The PDK used here is IHP SG13G2 with a modified .lib file: the timing, capacitance and power values were changed, while the .lef, .gds and wire RC files are unchanged. All results below are for the modified .lib, and differ from what the original PDK gives.

===== src/rtl/freq_div_multi.sv =====
// freq_div_multi: multi-channel programmable clock-enable / square-wave generator.
//
// Every channel has a free-running counter that wraps at a runtime-writable
// terminal count ("active" limit). On wrap it emits a one-cycle tick and
// toggles its square wave. New limits land in a shadow register and are
// transferred at the next period boundary, so periods are never truncated.
//
// Optional macro FREQ_DIV_DUTY_EN: adds port limit_hi and a double-buffered
// per-channel hi threshold. signal becomes PWM (high while next cnt < hi).
//
// Ports:
//   clk        global clock, posedge
//   rst        synchronous active-high reset
//   en         [CH]     per-channel count enable
//   sync_clr   phase-align all channels (cnt/signal/tick to 0, flush shadows)
//   limit_wr   write strobe for the shadow limit of channel limit_sel
//   limit_sel  [SEL_W]  target channel; values >= CH are ignored
//   limit_data [CNT_W]  new terminal count
//   limit_hi   [CNT_W]  new PWM threshold (FREQ_DIV_DUTY_EN only)
//   signal     [CH]     registered square-wave / PWM outputs
//   tick       [CH]     registered terminal-count pulses
//   pending    [CH]     shadow written but not yet active

module freq_div_ch #(
  parameter int CNT_W         = 27,
  parameter int DEFAULT_LIMIT = 49999999
) (
  input  logic             clk,
  input  logic             rst,
  input  logic             en,
  input  logic             clr,
  input  logic             wr,
  input  logic [CNT_W-1:0] wdata,
`ifdef FREQ_DIV_DUTY_EN
  input  logic [CNT_W-1:0] wdata_hi,
`endif
  output logic             signal,
  output logic             tick,
  output logic             pending
);
  localparam logic [CNT_W-1:0] DEF_LIM = CNT_W'(DEFAULT_LIMIT);

  logic [CNT_W-1:0] cnt, active, shadow, cnt_nx;
  logic             tc;

  assign tc     = (cnt == active);
  assign cnt_nx = tc ? '0 : cnt + CNT_W'(1);

`ifdef FREQ_DIV_DUTY_EN
  localparam logic [CNT_W-1:0] DEF_HI = CNT_W'((DEFAULT_LIMIT + 1) / 2);
  logic [CNT_W-1:0] hi_act, hi_shd, hi_nx;

  // Threshold that governs the period starting after this edge.
  always_comb begin
    hi_nx = hi_act;
    if (tc) begin
      if (wr)           hi_nx = wdata_hi;
      else if (pending) hi_nx = hi_shd;
    end
  end
`endif

  always_ff @(posedge clk) begin
    if (rst) begin
      cnt     <= '0;
      active  <= DEF_LIM;
      shadow  <= DEF_LIM;
      pending <= 1'b0;
      signal  <= 1'b0;
      tick    <= 1'b0;
`ifdef FREQ_DIV_DUTY_EN
      hi_act  <= DEF_HI;
      hi_shd  <= DEF_HI;
`endif
    end else if (clr) begin
      // Phase align; any queued limit becomes active, same-cycle writes dropped.
      cnt     <= '0;
      signal  <= 1'b0;
      tick    <= 1'b0;
      pending <= 1'b0;
      if (pending) begin
        active <= shadow;
`ifdef FREQ_DIV_DUTY_EN
        hi_act <= hi_shd;
`endif
      end
    end else if (en) begin
      cnt  <= cnt_nx;
      tick <= tc;
`ifdef FREQ_DIV_DUTY_EN
      signal <= (cnt_nx < hi_nx);
`else
      if (tc) signal <= ~signal;
`endif
      if (tc) begin
        // A write landing on the wrap cycle goes straight to active.
        if (wr) begin
          active  <= wdata;
          shadow  <= wdata;
          pending <= 1'b0;
`ifdef FREQ_DIV_DUTY_EN
          hi_act  <= wdata_hi;
          hi_shd  <= wdata_hi;
`endif
        end else if (pending) begin
          active  <= shadow;
          pending <= 1'b0;
`ifdef FREQ_DIV_DUTY_EN
          hi_act  <= hi_shd;
`endif
        end
      end else if (wr) begin
        shadow  <= wdata;
        pending <= 1'b1;
`ifdef FREQ_DIV_DUTY_EN
        hi_shd  <= wdata_hi;
`endif
      end
    end else begin
      // Frozen channel: counter/signal hold, writes still queue.
      tick <= 1'b0;
      if (wr) begin
        shadow  <= wdata;
        pending <= 1'b1;
`ifdef FREQ_DIV_DUTY_EN
        hi_shd  <= wdata_hi;
`endif
      end
    end
  end
endmodule

module freq_div_multi #(
  parameter int CH            = 4,
  parameter int CNT_W         = 27,
  parameter int DEFAULT_LIMIT = 49999999,
  parameter int SEL_W         = 2
) (
  input  logic             clk,
  input  logic             rst,
  input  logic [CH-1:0]    en,
  input  logic             sync_clr,
  input  logic             limit_wr,
  input  logic [SEL_W-1:0] limit_sel,
  input  logic [CNT_W-1:0] limit_data,
`ifdef FREQ_DIV_DUTY_EN
  input  logic [CNT_W-1:0] limit_hi,
`endif
  output logic [CH-1:0]    signal,
  output logic [CH-1:0]    tick,
  output logic [CH-1:0]    pending
);
  logic [CH-1:0] wr_ch;

  for (genvar i = 0; i < CH; i++) begin : g_ch
    // Out-of-range selects match no channel, so such writes vanish.
    assign wr_ch[i] = limit_wr && (32'(limit_sel) == i);

    freq_div_ch #(
      .CNT_W        (CNT_W),
      .DEFAULT_LIMIT(DEFAULT_LIMIT)
    ) u_ch (
      .clk     (clk),
      .rst     (rst),
      .en      (en[i]),
      .clr     (sync_clr),
      .wr      (wr_ch[i]),
      .wdata   (limit_data),
`ifdef FREQ_DIV_DUTY_EN
      .wdata_hi(limit_hi),
`endif
      .signal  (signal[i]),
      .tick    (tick[i]),
      .pending (pending[i])
    );
  end
endmodule


===== config.mk =====
export PLATFORM = ihp-sg13g2
export DESIGN_NAME = freq_div_multi
export DESIGN_NICKNAME = d
export VERILOG_FILES = /design/src/rtl/freq_div_multi.sv
export SDC_FILE = /design/constraint.sdc
export NUM_CORES = 1
export LEC_CHECK = 0
export ABC_AREA = 1
export BUFFER_PORTS_ARGS = -buffer_cell sg13g2_buf_4
export CAP_MARGIN = 15
export CORE_ASPECT_RATIO = 0.75
export CORE_MARGIN = 20
export CORE_UTILIZATION = 50
export CTS_CLUSTER_DIAMETER = 200
export DETAILED_ROUTE_END_ITERATION = 8
export GPL_TIMING_DRIVEN = 0
export LIB_FILES = /design/modified/sg13g2_stdcell_typ_1p20V_25C.lib
export MAX_ROUTING_LAYER = Metal4
export PLACE_DENSITY_LB_ADDON = 0.25
export SLEW_MARGIN = 20
export SYNTH_ARGS = -nofsm -noshare
export SYNTH_HDL_FRONTEND = slang
export SYNTH_SLANG_ARGS = --single-unit
export TNS_END_PERCENT = 20

===== constraint.sdc =====
create_clock -name clk -period 2.6 [get_ports clk]
set_clock_uncertainty 0.15 [all_clocks]
set_input_delay 0.52 -clock clk [delete_from_list [all_inputs] [get_ports clk]]
set_output_delay 0.52 -clock clk [all_outputs]
set_load 0.1 [all_outputs]

===== ihp-sg13g2_excerpts/config.mk =====
# Some lines of ihp-sg13g2/config.mk
# A value set with ?= is a default, which the design's own settings replace.
export DONT_USE_CELLS += \
sg13g2_lgcp_1 \
sg13g2_sighold \
sg13g2_slgcp_1 \
sg13g2_dfrbp_2
export MIN_ROUTING_LAYER    ?= Metal2
export MAX_ROUTING_LAYER    ?= Metal5

===== ihp-sg13g2_excerpts/tech.lef =====
# Some lines of ihp-sg13g2/lef/sg13g2_tech.lef
LAYER Metal2
  TYPE ROUTING ;
  DIRECTION VERTICAL ;
  PITCH 0.48 ;
  WIDTH 0.20 ;
END Metal2
LAYER Metal3
  TYPE ROUTING ;
  DIRECTION HORIZONTAL ;
  PITCH 0.42 ;
  WIDTH 0.20 ;
END Metal3
LAYER Metal4
  TYPE ROUTING ;
  DIRECTION VERTICAL ;
  PITCH 0.48 ;
  WIDTH 0.20 ;
END Metal4
LAYER Metal5
  TYPE ROUTING ;
  DIRECTION HORIZONTAL ;
  PITCH 0.42 ;
  WIDTH 0.20 ;
END Metal5
# Some lines of ihp-sg13g2/lef/sg13g2_stdcell.lef
SITE CoreSite
  CLASS CORE ;
  SIZE 0.48 BY 3.78 ;
END CoreSite

===== ihp-sg13g2_excerpts/setRC.tcl =====
# Some lines of ihp-sg13g2/setRC.tcl
# kohm/um and pF/um, for estimates until the routed wires are extracted.
set_layer_rc -layer Metal2 -resistance 2.53519E-03 -capacitance 1.69121E-04
set_layer_rc -layer Metal3 -resistance 1.54329E-03 -capacitance 1.82832E-04
set_layer_rc -layer Metal4 -resistance 6.31424E-04 -capacitance 1.66454E-04
set_layer_rc -layer Metal5 -resistance 6.84051E-04 -capacitance 8.57431E-05
set_wire_rc -signal -resistance 2.07259E-03 -capacitance 1.73072E-04
set_wire_rc -clock -resistance 2.48603E-03 -capacitance 1.44812E-04

===== ihp-sg13g2_excerpts/modified/cells.lib =====
/* modified .lib (not the original values) */
/* An excerpt, not the whole library; the values are the modified ones that the flow read. Cells:
   for some kinds of gate, the type with the most total area after synthesis of the first run. It
   also covers part of the worst setup path after layout of the first run. Delay tables are given
   for some arcs of that path, cut to the rows and columns near its slews and loads. Where several
   tables fit an arc's edges, the slowest sets its delay; tables that set no delay on this path are
   left out. The other tables are samples, cut to their first index points. Everything else is left
   out. */
/* /design/modified/sg13g2_stdcell_typ_1p20V_25C.lib (modified) */
library (sg13g2_stdcell_typ_1p20V_25C) {
  delay_model : table_lookup;
  capacitive_load_unit (1,pf);
  leakage_power_unit : "1pW";
  time_unit : "1ns";
  voltage_unit : "1V";
  nom_voltage : 1.2;
  power_lut_template (POWER_7x7ds1) {
    variable_1 : input_transition_time;
    variable_2 : total_output_net_capacitance;
  }
  lu_table_template (TIMING_DELAY_7x7ds1) {
    variable_1 : input_net_transition;
    variable_2 : total_output_net_capacitance;
  }
  power_lut_template (passive_POWER_7x1ds1) {
    variable_1 : input_transition_time;
  }
  cell (sg13g2_a21oi_1) {
    area : 9.072;
    cell_leakage_power : 113.332;
    pin (Y) {
      direction : "output";
      function : "!((A1*A2)+B1)";
      timing () {
        related_pin : "A1";
        timing_sense : negative_unate;
        timing_type : combinational;
        cell_rise (TIMING_DELAY_7x7ds1) {
          index_1 ("0.0186, 0.0966");
          index_2 ("0.001, 0.0234");
          values ( \
            "0.032368, 0.123305", \
            "0.050127, 0.145702" \
          );
        }
      }
      internal_power () {
        related_pin : "B1";
        rise_power (POWER_7x7ds1) {
          index_1 ("0.0186, 0.0966, 0.174");
          index_2 ("0.001, 0.0234, 0.039");
          values ( \
            "0.00213864, 0.00256534, 0.00252598", \
            "0.00208195, 0.00232801, 0.00237381", \
            "0.00222881, 0.00225501, 0.00231175" \
          );
        }
      }
    }
    pin (A1) {
      direction : "input";
      capacitance : 0.00322489;
      rise_capacitance : 0.00319493;
      fall_capacitance : 0.00325485;
    }
    pin (A2) {
      direction : "input";
      capacitance : 0.00326295;
      rise_capacitance : 0.00331253;
      fall_capacitance : 0.00321338;
    }
    pin (B1) {
      direction : "input";
      capacitance : 0.00307977;
      rise_capacitance : 0.00315522;
      fall_capacitance : 0.00300434;
    }
  }
  cell (sg13g2_and2_1) {
    area : 9.072;
    cell_leakage_power : 137.61;
    pin (X) {
      direction : "output";
      function : "(A*B)";
      timing () {
        related_pin : "A";
        timing_sense : positive_unate;
        timing_type : combinational;
        cell_rise (TIMING_DELAY_7x7ds1) {
          index_1 ("0.0186, 0.0966");
          index_2 ("0.001, 0.0234");
          values ( \
            "0.0550269, 0.112118", \
            "0.0817444, 0.139643" \
          );
        }
      }
    }
    pin (A) {
      direction : "input";
      capacitance : 0.00315277;
      rise_capacitance : 0.00315502;
      fall_capacitance : 0.00315052;
    }
    pin (B) {
      direction : "input";
      capacitance : 0.00314479;
      rise_capacitance : 0.00321098;
      fall_capacitance : 0.0030786;
    }
  }
  cell (sg13g2_buf_1) {
    area : 7.2576;
    cell_leakage_power : 185.333;
    pin (X) {
      direction : "output";
      function : "A";
    }
    pin (A) {
      direction : "input";
      capacitance : 0.00242183;
      rise_capacitance : 0.00245322;
      fall_capacitance : 0.00239043;
    }
  }
  cell (sg13g2_buf_2) {
    area : 9.072;
    pin (X) {
      direction : "output";
      function : "A";
      timing () {
        related_pin : "A";
        timing_sense : positive_unate;
        timing_type : combinational;
        cell_rise (TIMING_DELAY_7x7ds1) {
          index_1 ("0.0186, 0.0966");
          index_2 ("0.001, 0.0468");
          values ( \
            "0.0527042, 0.11863", \
            "0.0878979, 0.15484" \
          );
        }
      }
    }
    pin (A) {
      direction : "input";
      capacitance : 0.00280261;
      rise_capacitance : 0.00284941;
      fall_capacitance : 0.00275581;
    }
  }
  cell (sg13g2_dfrbpq_1) {
    area : 48.9888;
    cell_leakage_power : 433.939;
    pin (Q) {
      direction : "output";
      function : "IQ";
      timing () {
        related_pin : "CLK";
        timing_sense : non_unate;
        timing_type : rising_edge;
        cell_rise (TIMING_DELAY_7x7ds1) {
          index_1 ("0.0186, 0.0966");
          index_2 ("0.001, 0.0234");
          values ( \
            "0.114108, 0.161736", \
            "0.141535, 0.189582" \
          );
        }
      }
    }
    pin (CLK) {
      direction : "input";
      capacitance : 0.0034898;
      rise_capacitance : 0.00374138;
      fall_capacitance : 0.00319628;
      internal_power () {
        rise_power (passive_POWER_7x1ds1) {
          index_1 ("0.0186, 0.0966");
          values ( \
            "0.0110468, 0.0106605" \
          );
        }
      }
    }
    pin (D) {
      direction : "input";
      capacitance : 0.00178872;
      rise_capacitance : 0.00177601;
      fall_capacitance : 0.00180145;
    }
    pin (RESET_B) {
      direction : "input";
      capacitance : 0.00640919;
      rise_capacitance : 0.0064217;
      fall_capacitance : 0.00639876;
    }
    ff (IQ,IQN) {
      clear : "RESET_B'";
      clocked_on : "CLK";
      next_state : "D";
    }
  }
  cell (sg13g2_inv_1) {
    area : 5.4432;
    cell_leakage_power : 81.2741;
    pin (Y) {
      direction : "output";
      function : "!(A)";
      timing () {
        related_pin : "A";
        timing_sense : negative_unate;
        timing_type : combinational;
        cell_fall (TIMING_DELAY_7x7ds1) {
          index_1 ("0.0186, 0.0966");
          index_2 ("0.001, 0.0234");
          values ( \
            "0.0214745, 0.0779201", \
            "0.0428589, 0.127278" \
          );
        }
      }
    }
    pin (A) {
      direction : "input";
      capacitance : 0.00372769;
      rise_capacitance : 0.00379496;
      fall_capacitance : 0.00366042;
    }
  }
  cell (sg13g2_mux2_1) {
    area : 18.144;
    cell_leakage_power : 214.315;
    pin (X) {
      direction : "output";
      function : "(!S*A0)+(S*A1)";
      timing () {
        related_pin : "A0";
        timing_sense : positive_unate;
        timing_type : combinational;
        cell_rise (TIMING_DELAY_7x7ds1) {
          index_1 ("0.0186, 0.0966, 0.174");
          index_2 ("0.001, 0.0234, 0.039");
          values ( \
            "0.0629876, 0.119291, 0.154682", \
            "0.0913016, 0.14787, 0.183338", \
            "0.110569, 0.16785, 0.203431" \
          );
        }
      }
    }
    pin (A0) {
      direction : "input";
      capacitance : 0.00255811;
      rise_capacitance : 0.00259717;
      fall_capacitance : 0.00251903;
    }
    pin (A1) {
      direction : "input";
      capacitance : 0.00265384;
      rise_capacitance : 0.00269275;
      fall_capacitance : 0.00261493;
    }
    pin (S) {
      direction : "input";
      capacitance : 0.00464629;
      rise_capacitance : 0.00468886;
      fall_capacitance : 0.00460371;
    }
  }
  cell (sg13g2_nand2_1) {
    area : 7.2576;
    cell_leakage_power : 79.6207;
    pin (Y) {
      direction : "output";
      function : "!(A*B)";
    }
    pin (A) {
      direction : "input";
      capacitance : 0.00303023;
      rise_capacitance : 0.00307402;
      fall_capacitance : 0.00298643;
    }
    pin (B) {
      direction : "input";
      capacitance : 0.00312703;
      rise_capacitance : 0.00325083;
      fall_capacitance : 0.00300321;
    }
  }
  cell (sg13g2_nand4_1) {
    area : 10.8864;
    pin (Y) {
      direction : "output";
      function : "!(A*B*C*D)";
      timing () {
        related_pin : "D";
        timing_sense : negative_unate;
        timing_type : combinational;
        cell_fall (TIMING_DELAY_7x7ds1) {
          index_1 ("0.0186, 0.0966");
          index_2 ("0.001, 0.0234");
          values ( \
            "0.0829563, 0.26089", \
            "0.108794, 0.289985" \
          );
        }
      }
    }
    pin (A) {
      direction : "input";
      capacitance : 0.00301458;
      rise_capacitance : 0.00304759;
      fall_capacitance : 0.00298156;
    }
    pin (B) {
      direction : "input";
      capacitance : 0.00316086;
      rise_capacitance : 0.00326233;
      fall_capacitance : 0.00305937;
    }
    pin (C) {
      direction : "input";
      capacitance : 0.00318052;
      rise_capacitance : 0.00329534;
      fall_capacitance : 0.00306571;
    }
    pin (D) {
      direction : "input";
      capacitance : 0.00314931;
      rise_capacitance : 0.00327733;
      fall_capacitance : 0.00302129;
    }
  }
  cell (sg13g2_nor2_1) {
    area : 7.2576;
    cell_leakage_power : 73.8019;
    pin (Y) {
      direction : "output";
      function : "!(A+B)";
      timing () {
        related_pin : "B";
        timing_sense : negative_unate;
        timing_type : combinational;
        cell_fall (TIMING_DELAY_7x7ds1) {
          index_1 ("0.0186, 0.0966");
          index_2 ("0.001, 0.0234");
          values ( \
            "0.0146989, 0.0494062", \
            "0.0289417, 0.0802533" \
          );
        }
      }
      internal_power () {
        related_pin : "B";
        rise_power (POWER_7x7ds1) {
          index_1 ("0.0186, 0.0966");
          index_2 ("0.001, 0.0234");
          values ( \
            "0.00251203, 0.00298187", \
            "0.00241821, 0.00269703" \
          );
        }
      }
    }
    pin (A) {
      direction : "input";
      capacitance : 0.00386166;
      rise_capacitance : 0.00382547;
      fall_capacitance : 0.00389786;
    }
    pin (B) {
      direction : "input";
      capacitance : 0.00370721;
      rise_capacitance : 0.00380082;
      fall_capacitance : 0.00361358;
    }
  }
  cell (sg13g2_o21ai_1) {
    area : 9.072;
    cell_leakage_power : 163.366;
    pin (Y) {
      direction : "output";
      function : "!((A1+A2)*B1)";
      timing () {
        related_pin : "B1";
        timing_sense : negative_unate;
        timing_type : combinational;
        when : "(!A1 * A2)";
        cell_fall (TIMING_DELAY_7x7ds1) {
          index_1 ("0.174, 0.3294");
          index_2 ("0.001, 0.0234");
          values ( \
            "0.0679686, 0.216537", \
            "0.0833616, 0.27327" \
          );
        }
      }
    }
    pin (A1) {
      direction : "input";
      capacitance : 0.00293325;
      rise_capacitance : 0.00301384;
      fall_capacitance : 0.00285266;
    }
    pin (A2) {
      direction : "input";
      capacitance : 0.00290632;
      rise_capacitance : 0.00306896;
      fall_capacitance : 0.00274368;
    }
    pin (B1) {
      direction : "input";
      capacitance : 0.00279238;
      rise_capacitance : 0.00287067;
      fall_capacitance : 0.00271409;
    }
  }
  cell (sg13g2_tiehi) {
    area : 7.2576;
    cell_leakage_power : 92.3251;
    pin (L_HI) {
      direction : "output";
      function : "1";
    }
  }
  cell (sg13g2_xnor2_1) {
    area : 14.5152;
    pin (Y) {
      direction : "output";
      function : "!(A^B)";
      timing () {
        related_pin : "A";
        timing_sense : positive_unate;
        timing_type : combinational;
        when : "B";
        cell_rise (TIMING_DELAY_7x7ds1) {
          index_1 ("0.0966, 0.174");
          index_2 ("0.001, 0.0234, 0.039");
          values ( \
            "0.100793, 0.167687, 0.209855", \
            "0.121352, 0.189324, 0.231654" \
          );
        }
      }
    }
    pin (A) {
      direction : "input";
      capacitance : 0.00590288;
      rise_capacitance : 0.00593773;
      fall_capacitance : 0.00586803;
    }
    pin (B) {
      direction : "input";
      capacitance : 0.00534273;
      rise_capacitance : 0.00536509;
      fall_capacitance : 0.00532036;
    }
  }
  cell (sg13g2_xor2_1) {
    area : 14.5152;
    cell_leakage_power : 192.21;
    pin (X) {
      direction : "output";
      function : "(A^B)";
    }
    pin (A) {
      direction : "input";
      capacitance : 0.00603253;
      rise_capacitance : 0.00610433;
      fall_capacitance : 0.00596072;
    }
    pin (B) {
      direction : "input";
      capacitance : 0.00539239;
      rise_capacitance : 0.00547761;
      fall_capacitance : 0.00530717;
    }
  }
}

(results with the modified .lib)
; ---- After elaboration in Yosys (flattened, before gate mapping)
; Index checks and enable logic that the tools add are counted.
[totals]
register_bits = 336
out_inout_bits = 12
input_bits = 37
wordCells = 110
[op_classes]
bitwise_logic = 9
eq_ne = 7
add_sub_neg = 4
n_mux = 36
n_reduce_logical = 30
[ops]
columns = op, n
row1 = $mux W27, 24
row2 = $add A27 B1 Y27 const B, 4
row3 = $eq A27 B27 Y1, 4
row4 = $reduce_and A2 Y1, 12
row5 = $reduce_bool A2 Y1, 8
row6 = $mux W1, 12
row7 = $reduce_or A3 Y1, 4
row8 = $not A1 Y1, 9
row9 = $eq A2 B2 Y1 const B, 2
row10 = $logic_and A1 B1 Y1, 4
row11 = $eq A2 B1 Y1 const B, 1
row12 = $logic_not A2 Y1, 1
row13 = $reduce_or A2 Y1, 1

; ---- Logic depth before layout (Yosys ltp)
; Gate-level depths: netlist of the first run.
[depth]
ltp_word = 6
depth_mapped = 17
ltp_nobuf = 17

; ---- By module
; From an unflattened synthesis of the first run, not the netlist that was laid out.
[unflattened]
hier_cells = 2034
area_unflattened_um2 = 31390.0
[modules_own_cells]
columns = mod, n_inst, area_per_inst_um2, cells_each, seq_area_each_um2
row1 = freq_div_ch (g_ch[0].u_ch ...), 3, 7844.8, 512, 4115.1
row2 = freq_div_ch (g_ch[3].u_ch), 1, 7790.4, 491, 4115.1
row3 = freq_div_multi, 1, 65.3, 7, 0.0

; ---- Least setup slack after synthesis of the first run
; No wires, ideal clock.
[synth_path]
path_type = input-to-reg
from = in en[2]
to = reg g_ch[2].u_ch.cnt[26]
path_slack_ps = 757
required_ps = 2363
arrival_time_ps = 1607
setup_ps = 87
cell_stages = 12
path_buffers = 1
path_cell_list = buf_2 -> inv_1 -> nor4_2 -> nand2_2 -> nor4_2 -> nand2_2 -> nor4_2 -> nand2_2 -> nor3_2 -> nand2_1 -> nor3_1 -> nor3_1
[synth_lines]
columns = element, line
row1 = start: declaration, 141  ; input logic [CH-1:0] en,
row2 = end signal: assignment, 88  ; cnt <= cnt_nx;
row3 = end: declaration, 43  ; logic [CNT_W-1:0] cnt, active, shadow, cnt_nx;

; ---- Worst setup path after layout of the first run
[layout_path]
from = reg g_ch[0].u_ch.cnt[7]
to = reg g_ch[0].u_ch.active[23]
[layout_via]
elab_chain_len = 3
[layout_rtl]
columns = element, line
row1 = start: declaration, 43
row2 = start signal: assignment, 88
row3 = $eq A27 B27 Y1, 46  ; assign tc = (cnt == active);
row4 = $reduce_bool A2 Y1 (no source line), -
row5 = $reduce_and A2 Y1 (no source line), -
row6 = end signal: assignment, 82  ; active <= shadow;
row7 = end signal: assignment, 98  ; active <= wdata;
row8 = end signal: assignment, 106  ; active <= shadow;
row9 = end: declaration, 43
; Every way passes these cells.
; A chain may end at the register's enable or synchronous reset.

; ---- The excerpt's cells in the synthesized netlist of the first run
[synth_cells_by_type]
columns = cell, n, total_area_um2
row1 = dfrbpq_1, 336, 16460.2
row2 = nor2_1, 339, 2460.3
row3 = a21oi_1, 144, 1306.4
row4 = inv_1, 234, 1273.7
row5 = xor2_1, 65, 943.5
row6 = buf_1, 127, 921.7
row7 = nand2_1, 119, 863.7
row8 = o21ai_1, 72, 653.2
row9 = xnor2_1, 34, 493.5
row10 = nand4_1, 20, 217.7
row11 = buf_2, 21, 190.5
row12 = and2_1, 6, 54.4
row13 = mux2_1, 1, 18.1
row14 = tiehi, 1, 7.3
row15 = types not in the excerpt (19), 516, 5523.1
row16 = total, 2035, 31387.4

; ---- Slew, load and delay along the final worst setup path of the first run
; Extracted parasitics: loads include the wires, and delays are computed at the effective capacitance, not at the whole load.
[layout_path_start]
path_type = reg-to-reg
launch_clock_arrival_ns = 0.2619
[layout_path_arcs]
columns = cell, pins, edges, input_wire_delay_ns, input_transition_ns, output_load_pF, cell_delay_ns
row1 = dfrbpq_1, CLK->Q, rise->rise, 0.0000, 0.0244, 0.0039, 0.1222
row2 = buf_1, A->X, rise->rise, 0.0000, 0.0200, 0.0301, 0.1263
row3 = xnor2_1, A->Y, rise->rise, 0.0006, 0.1208, 0.0040, 0.1163
row4 = nand4_1, D->Y, rise->fall, 0.0000, 0.0691, 0.0120, 0.1880
row5 = nor4_1, D->Y, fall->rise, 0.0003, 0.1645, 0.0049, 0.1079
row6 = nand4_1, A->Y, rise->fall, 0.0000, 0.1052, 0.0134, 0.1891
row7 = nor2_1, B->Y, fall->rise, 0.0003, 0.1816, 0.0100, 0.0931
row8 = inv_1, A->Y, rise->fall, 0.0002, 0.0809, 0.0154, 0.0892
row9 = nor2_1, B->Y, fall->rise, 0.0002, 0.0707, 0.0127, 0.0831
row10 = nor2_1, B->Y, rise->fall, 0.0001, 0.0834, 0.0043, 0.0336
row11 = nor2_1, B->Y, fall->rise, 0.0000, 0.0370, 0.0034, 0.0369
row12 = buf_2, A->X, rise->rise, 0.0000, 0.0325, 0.0220, 0.0892
row13 = buf_1, A->X, rise->rise, 0.0002, 0.0516, 0.0501, 0.1914
row14 = buf_1, A->X, rise->rise, 0.0003, 0.1960, 0.0174, 0.1476
row15 = buf_1, A->X, rise->rise, 0.0001, 0.0761, 0.0502, 0.2020
row16 = o21ai_1, B1->Y, rise->fall, 0.0005, 0.1964, 0.0110, 0.1392
row17 = nand3b_1, B->Y, fall->rise, 0.0002, 0.1115, 0.0080, 0.0860
[layout_path_end]
arrival_time_ns = 2.3062
required_ns = 2.6166
path_slack_ns = 0.3104

(results with the modified .lib)
==> results.tsv, run 1 <==
metric	value	unit
Post-CTS Setup Inserts	0	
WS Path Type	reg2reg	
worst hold path class	reg2reg	
cell area power density	378	mW/mm^2
Starting Density	0.513	
Max Slew Vio Count	0	
Worst Setup End Kind	flip-flop	
DRC	0	
number of I/O pins	49	
Post-Layout Cell Count	2554	
area grow syn2layout	19.5	%
startpoint class of the critical path	flip-flop	
Synth Instances	2035	
GP Congestion	0.602	
first drt pass iteration count	4	
CTS H-tree lvls	3	
worst r2r path cells	16	
max frequency	0.437	GHz
DR vias/cell	5.58	
die height	257	um
Leak	2.44	uW
global route overflow	0	
Max clock buf depth	3	
first-pass GRT wire length	101000	um
Chip Width	329	um
Core ar.	0.0612	sq mm
top post-synthesis cells by area	dfrbpq_1, nor2_1, nor3_1, a21oi_1, inv_1	
share of post-route cells with drive strength above 1	0.0662	
overall power	14200	uW
ANT nets after route	0	
clk sinks	336	
relative slew slack	0.857	
top post-synthesis cells by count	nor2_1, dfrbpq_1, inv_1	
initial antenna violation count	0	
Clk pin slew, worst setup/hold paths	0.02	ns
Setup Viol. Count Final	0	
CTS buffer count	51	
WL final	64900	um
Clk Latency, worst-skew pair	0.26	ns
CTS tree	built	
Core Util, Final	0.613	
HP Start	g_ch[2].u_ch.signal	
Synth Warn #	1	
CP Data Required Time	2.62	ns
Tmin final	2.29	ns
count leader, synth	nor2_1	
status	finished clean	
total of max-cap violations	0	
Syn Std Cell Area	0.0314	sq mm
Worst Tran Pin Value	0.359	ns
post-DP HPWL	51400	um
Max FO, Critical Path	8	
worst r2r src	g_ch[0].u_ch.cnt[7]	
via count of the first global-routing pass	14700	
tap cell count	0	
largest net degree at the start of global routing	9	
VDD IR max	8.76	mV
placed insts	2497	
Hold Vio Cnt, Final	0	
setup tns final	0	ns
std cell rows	56	
Detailed Route Iter0 Violations	841	
post_cts resized	0	
RSZ-0062 raised after global routing	no	
filler instances	3252	
die area	0.0846	sq mm
crit path launch	g_ch[0].u_ch.cnt[7]	
Seq cells post-synth	336	
Tot GR Track Use	0.139	
Port Buf Inserts	25	
Worst Path Arrival	2.31	ns
average size of a mapped cell	15.4	sq um
hold path depth	1	
Avg WL per Cell	25.4	um
Cell variety after synth	33	
nets@finish	2587	
share of the synthesized area in the top cell type	0.524	
root buffer selected by CTS	buf_16	
CTS hold repair buffers	0	
pins over their fanout limit	0	
Top FF cell, synth	dfrbpq_1	
n_diodes	0	
cell taking the most area after synthesis	dfrbpq_1	
register area share after synthesis	0.524	
Tcrit/Tclk final	0.881	
via count	14300	
through the flow:
stage / area, sq um / hold slack, ns / setup slack, ns
final: 37500 / 0.0516 / 0.310
after global routing: 37500 / 0.0634 / 0.0671
after CTS: 37500 / 0.0542 / 0.333
after detailed placement: 34900 / 0.0498 / 0.128
after global placement: 34200 / 0.0463 / 0.340
after floorplan: 33800 / 0.0390 / 0.757
kinds of logic after synthesis:
group | after synthesis | share of synthesized area
AOI/OAI and AO/OA | 314 | 0.0968
xor gates and xnor gates | 99 | 0.0458
buffers and inverters | 407 | 0.0903
DFF | 336 | 0.524
muxes | 1 | 0.000578
other | 1 | 0.000231
and+or+nand+nor | 877 | 0.242
where the power goes:
group          switching (uW)  internal, uW
Combinational             366           188
Sequential               32.6          6840
Clock                    1760          5010
Total                    2160         12000
layer usage:
metal   part of all wire  GRT usage  wire [um]  vias to the layer above
Metal4             0.031    0.00289       2040                        0
Metal1                 -          -          -                     7575
Metal2              0.49      0.230      31600                     6361
Metal5                 0          -          0                        -
Metal3              0.48      0.175      31300                      327
worst max-delay path, cell delays in order (launching register included):
cell and delay [ns]:
dfrbpq_1 0.12, buf_1 0.13, xnor2_1 0.12, nand4_1 0.19, nor4_1 0.11, nand4_1 0.19, nor2_1 0.09, inv_1 0.09
nor2_1 0.08, nor2_1 0.03, nor2_1 0.04, buf_2 0.09, buf_1 0.19, buf_1 0.15, buf_1 0.20, o21ai_1 0.14
nand3b_1 0.09
final timing paths:
path | slack (ns) | end
setup / recovery | 0.31 | g_ch[0].u_ch.active[23]
hold / removal | 0.05 | g_ch[2].u_ch.signal
setup reg to reg | 0.31 | g_ch[0].u_ch.active[23]
hold reg to reg | 0.05 | g_ch[2].u_ch.signal
registers in the layout, indices dropped and copies added (netlist names):
register / count
g_ch.u_ch.active: 108
g_ch.u_ch.cnt: 108
g_ch.u_ch.shadow: 108
g_ch.u_ch.pending: 4
g_ch.u_ch.signal: 4
g_ch.u_ch.tick: 4
final cells by class:
| type | instances | area [sq um] | share of cell area |
|---|---|---|---|
| clock buffer | 57 | 2590 | 0.0689 |
| multi-input combinational | 1291 | 12100 | 0.322 |
| inverter | 239 | 1310 | 0.0350 |
| buffer | 168 | 1520 | 0.0405 |
| tie | 336 | 2440 | 0.0650 |
| timing repair buffer | 127 | 1100 | 0.0294 |
| sequential | 336 | 16500 | 0.439 |
cells in the final DEF, fill, tap and decap left out, types with 3 or more instances in the layout:
cell type,synthesis,layout
inv_2,4,4
nand2_1,119,119
buf_4,7,32
and3_1,4,4
nand3_1,34,34
tiehi,1,336
nand3b_1,38,38
xnor2_1,34,34
nor2_2,6,6
buf_8,13,13
nor3_1,146,146
nor4_2,10,10
a22oi_1,94,94
nand4_1,20,20
o21ai_1,72,72
a221oi_1,3,3
a21oi_1,144,144
buf_16,0,57
nor4_1,27,27
nor3_2,6,6
xor2_1,65,65
nand2_2,15,15
nor2b_1,102,102
nor2b_2,3,3
buf_1,127,229
and2_1,6,6
inv_1,234,234
nor2_1,339,339
buf_2,21,21
dfrbpq_1,336,336
Note: power is estimated with default switching activity, not from simulation.
==> run 2, diff against run 1 <==
--- a/config.mk
+++ b/config.mk
@@ -11,6 +11,7 @@
 export CORE_ASPECT_RATIO = 0.75
 export CORE_MARGIN = 20
 export CORE_UTILIZATION = 50
+export CTS_BUF_LIST = sg13g2_buf_4
 export CTS_CLUSTER_DIAMETER = 200
 export DETAILED_ROUTE_END_ITERATION = 8
 export GPL_TIMING_DRIVEN = 0
(results with the modified .lib)
==> results.tsv, run 2 (synthesized netlist as in run 1, its figures left out) <==
metric	value	unit
nets@finish	2587	
via count of the first global-routing pass	14700	
first drt pass iteration count	5	
cell area power density	278	mW/mm^2
DRC	0	
commonest non-fill, non-tap cell in the layout	nor2_1	
tap cell count	0	
number of I/O pins	49	
area grow syn2layout	13.9	%
most frequent cells in the layout	nor2_1, dfrbpq_1, tiehi, inv_1, buf_1	
overall power	9950	uW
max frequency	0.428	GHz
Tcrit/Tclk final	0.898	
Max clock buf depth	3	
Max Slew Vio Count	0	
first-pass GRT wire length	99900	um
DR vias/cell	5.59	
Leak	2.51	uW
initial antenna violation count	0	
post_cts resized	0	
Clk Latency, worst-skew pair	0.39	ns
clk sinks	336	
Tot GR Track Use	0.138	
n_diodes	0	
startpoint class of the critical path	flip-flop	
Detailed Route Iter0 Violations	792	
global route overflow	0	
die area	0.0846	sq mm
Worst Path Arrival	2.48	ns
total of max-cap violations	0	
RSZ-0062 raised after global routing	no	
status	finished clean	
setup tns final	0	ns
via count	14300	
Hold Vio Cnt, Final	0	
Post-CTS Setup Inserts	0	
worst hold path class	reg2reg	
CTS hold repair buffers	0	
Sequential cell area	0.0165	sq mm
Setup Viol. Count Final	0	
WS Path Type	reg2reg	
WL final	64500	um
GP Congestion	0.602	
CTS H-tree lvls	3	
std cell rows	56	
Port Buf Inserts	25	
ANT nets after route	0	
CTS tree	built	
CTS buffer count	51	
Worst Setup End Kind	flip-flop	
filler instances	3401	
Avg WL per Cell	25.3	um
relative slew slack	0.863	
Core Util, Final	0.585	
Max FO, Critical Path	8	
post-DP HPWL	51400	um
Worst Tran Pin Value	0.343	ns
die height	257	um
Core ar.	0.0612	sq mm
root buffer selected by CTS	buf_4	
share of post-route cells with drive strength above 1	0.0662	
Chip Width	329	um
CP Data Required Time	2.74	ns
VDD IR max	4.03	mV
Starting Density	0.513	
Min Hold Slack	0.0574	ns
largest registers	g_ch.u_ch.active (108), g_ch.u_ch.cnt (108), g_ch.u_ch.shadow (108)	
Clk pin slew, worst setup/hold paths	0.06	ns
largest net degree at the start of global routing	9	
area of the multi-input gates	0.0121	sq mm
Tmin final	2.33	ns
pins over their fanout limit	0	
==> run 2: per-stage QoR <==
step / setup WS (ns) / cell area, sq um / cells
3_3_place_gp: 0.340 / 34200 / 2395
3_5_place_dp: 0.128 / 34900 / 2497
4_1_cts: 0.315 / 35800 / 2554
5_1_grt: 0.0509 / 35800 / 2554
6_report: 0.266 / 35800 / 2554
2_1_floorplan: 0.757 / 33800 / 2370
==> run 2: routing by layer <==
layer	vias up	wire length [um]	part of all wire	global-route usage
Metal5	-	0	0	-
Metal4	0	2480	0.038	0.00269
Metal3	367	31200	0.48	0.174
Metal2	6361	30800	0.48	0.229
Metal1	7561	-	-	-
==> run 2: layout make-up <==
type,count,area share
buffer,168,0.0425
clock buffer,57,0.0231
inverter,239,0.0367
multi-input combinational,1291,0.338
sequential,336,0.460
tie,336,0.0682
timing repair buffer,127,0.0309
==> run 2: worst paths after layout <==
path	startpoint	to	slack, ns	depth (start not counted)
setup reg to reg	g_ch[0].u_ch.cnt[7]	g_ch[0].u_ch.active[23]	0.27	16
hold reg to reg	g_ch[2].u_ch.signal	g_ch[2].u_ch.signal	0.06	1
hold / removal	g_ch[2].u_ch.signal	g_ch[2].u_ch.signal	0.06	1
setup / recovery	g_ch[0].u_ch.cnt[7]	g_ch[0].u_ch.active[23]	0.27	16
==> run 2: worst max-delay path: stages, from the launching register on <==
cell,delay [ns]
dfrbpq_1,0.13
buf_1,0.13
xnor2_1,0.12
nand4_1,0.23
nor4_1,0.11
nand4_1,0.19
nor2_1,0.09
inv_1,0.08
nor2_1,0.08
nor2_1,0.03
nor2_1,0.04
buf_2,0.09
buf_1,0.19
buf_1,0.15
buf_1,0.20
o21ai_1,0.14
nand3b_1,0.08
==> run 2: power by group <==
group,total (uW),internal [uW],switching [uW]
Combinational,554,188,366
Clock,2580,1280,1300
Sequential,6810,6780,32.4
==> run 3, diff against run 2 <==
--- a/config.mk
+++ b/config.mk
@@ -5,7 +5,6 @@
 export SDC_FILE = /design/constraint.sdc
 export NUM_CORES = 1
 export LEC_CHECK = 0
-export ABC_AREA = 1
 export BUFFER_PORTS_ARGS = -buffer_cell sg13g2_buf_4
 export CAP_MARGIN = 15
 export CORE_ASPECT_RATIO = 0.75
(results with the modified .lib)
==> results.tsv, run 3 <==
metric	value	unit
area grow syn2layout	14.5	%
top post-synthesis cells by area	dfrbpq_1, nand2_1, xnor2_1, a21oi_1, o21ai_1	
Detailed Route Iter0 Violations	822	
cell area power density	270	mW/mm^2
largest family of logic cells by synthesized area	simple AND/OR/NAND/NOR gates	
n_diodes	0	
largest registers	g_ch.u_ch.active (108), g_ch.u_ch.cnt (108), g_ch.u_ch.shadow (108)	
CTS buffer count	51	
Syn Std Cell Area	0.0326	sq mm
Tmin final	2.13	ns
switch share	0.173	
nets@finish	2555	
Top FF cell, synth	dfrbpq_1	
CTS hold repair buffers	0	
Worst Setup End Kind	flip-flop	
GP Congestion	0.587	
mux share of post-synthesis cell area	0.00167	
Starting Density	0.514	
Psw	1750	uW
top post-synthesis cells by count	dfrbpq_1, nand2_1, a21oi_1	
initial antenna violation count	0	
share of the synthesized area in the top cell type	0.505	
post_cts resized	0	
cell taking the most area after synthesis	dfrbpq_1	
Setup Slack @ Placement	0.110	ns
WS Path Type	in2reg	
register area share after synthesis	0.505	
Post-Layout Cell Count	2522	
Simple-Gate Fraction of Synth Area	0.217	
post-synthesis compound-gate area fraction	0.0910	
most frequent cells in the layout	dfrbpq_1, tiehi, nand2_1, a21oi_1, buf_1	
WL final	67300	um
xor-xnor portion of the synthesized cell area	0.0948	
Hold Vio Cnt, Final	0	
Tot GR Track Use	0.138	
Clk pin slew, worst setup/hold paths	0.06	ns
Setup Viol. Count Final	0	
worst hold path class	reg2reg	
Tcrit/Tclk final	0.817	
CP Data Required Time	2.75	ns
filler instances	3425	
Worst Tran Pin Value	0.407	ns
Buffers & Inverters on Critical Path	8	
ANT nets after route	0	
pins over their fanout limit	0	
worst path cell trace	buf_4 -> buf_1 -> nor2b_2 -> nand2_1 -> buf_4 -> buf_1 -> and2_1 -> buf_2 -> buf_1 -> buf_2 -> buf_1 -> nand2_1 -> and4_1 -> o21ai_1	
die area	0.0874	sq mm
Crit path max-delay family	buffers and inverters	
root buffer selected by CTS	buf_4	
std cell rows	57	
first drt pass iteration count	5	
placed cell area	0.0365	sq mm
via count	14400	
startpoint class of the critical path	input pin	
Max clock buf depth	3	
relative slew slack	0.838	
Clk Latency, worst-skew pair	0.40	ns
max frequency	0.470	GHz
CTS H-tree lvls	3	
post-DP HPWL	53900	um
DRC	0	
internal power	8340	uW
worst r2r src	g_ch[1].u_ch.cnt[10]	
Port Buf Inserts	41	
Synth Instances	1970	
setup tns final	0	ns
placed insts	2465	
status	finished clean	
count leader, synth	dfrbpq_1	
share of post-route cells with drive strength above 1	0.105	
VDD IR max	5.84	mV
largest net degree at the start of global routing	9	
via count of the first global-routing pass	15000	
CTS tree	built	
Finished Cell Area	0.0373	sq mm
tap cell count	0	
DR vias/cell	5.70	
global route overflow	0	
Post-CTS Setup Inserts	0	
Clk pwr share	0.257	
critical path's slowest cell	buf_1	
number of I/O pins	49	
clk sinks	336	
Min Hold Slack	0.0712	ns
Seq cells post-synth	336	
Logic pwr share	0.066	
Seq pwr share	0.678	
HP Start	g_ch[1].u_ch.active[10]	
Avg WL per Cell	26.7	um
Max FO, Critical Path	8	
max incr delay on CP	0.27	ns
first-pass GRT wire length	103000	um
Final WS setup	0.475	ns
RSZ-0062 raised after global routing	no	
total of max-cap violations	0	
die height	261	um
Cell variety after synth	34	
Leak	2.66	uW
average size of a mapped cell	16.5	sq um
most used cell, CP	buf_1	
Worst Path Arrival	2.28	ns
Core ar.	0.0634	sq mm
Synth Warn #	1	
crit path launch	sync_clr	
Chip Width	335	um
Max Slew Vio Count	0	
## run 3: cell types whose count changed after synthesis, moves of 86 or more
cell	previous run	this run
nor2b_1	102	6
nor2_1	339	130
inv_1	234	71
xnor2_1	34	143
a22oi_1	94	0
nor3_1	146	60
nand2_1	119	325
## run 3: stage by stage
stage	total power [uW]	util
2_1_floorplan	7340	-
3_3_place_gp	7520	0.562
3_5_place_dp	7590	0.576
4_1_cts	10100	0.589
5_1_grt	10300	0.589
6_report	10100	0.589
## run 3: worst min-delay path, cell delays in order (launching register included)
cell and delay [ns]:
dfrbpq_1 0.15, a21oi_1 0.03, nor3_1 0.02
## run 3: layout make-up
| type | count | area [sq um] | share of cell area |
|---|---|---|---|
| Timing Repair Buffer | 160 | 1460 | 0.0391 |
| Clock buffer | 57 | 827 | 0.0222 |
| Tie cell | 336 | 2440 | 0.0654 |
| Sequential cell | 336 | 16500 | 0.441 |
| Inverter | 71 | 386 | 0.0104 |
| Buffer | 219 | 2570 | 0.0689 |
| Multi-Input combinational cell | 1343 | 13200 | 0.353 |
## run 3: kinds of logic (layout without fill, tap and decap cells)
family                 after synthesis  count (layout)
flip-flops                         336             336
other                                1             336
buffers and inverters              290             507
AND/OR/NAND/NOR                    803             803
XOR/XNOR                           213             213
AO/OA/AOI/OAI                      324             324
multiplexers                         3               3
## run 3: path summary, 6_finish.rpt
check | end | slack, ns | cells past startpoint
setup / recovery | g_ch[1].u_ch.active[25] | 0.47 | 14
hold / removal | g_ch[1].u_ch.active[10] | 0.07 | 2
setup reg to reg | g_ch[1].u_ch.cnt[20] | 0.62 | 11
hold reg to reg | g_ch[1].u_ch.active[10] | 0.07 | 2
## run 3: layer usage
| metal | routed length, um | vias to the layer above | global-route usage |
|---|---|---|---|
| Metal1 | - | 7545 | - |
| Metal2 | 32800 | 6507 | 0.224 |
| Metal3 | 32200 | 334 | 0.175 |
| Metal4 | 2180 | 0 | 0.00397 |
| Metal5 | 0 | - | - |
## run 3: power groups by stage
stage	combinational, uW	clock [uW]	sequential, uW
floorplan	418	0	6920
global placement	582	0	6940
detailed placement	645	0	6940
CTS	648	2620	6830
global route	716	2800	6830
finish	661	2590	6830
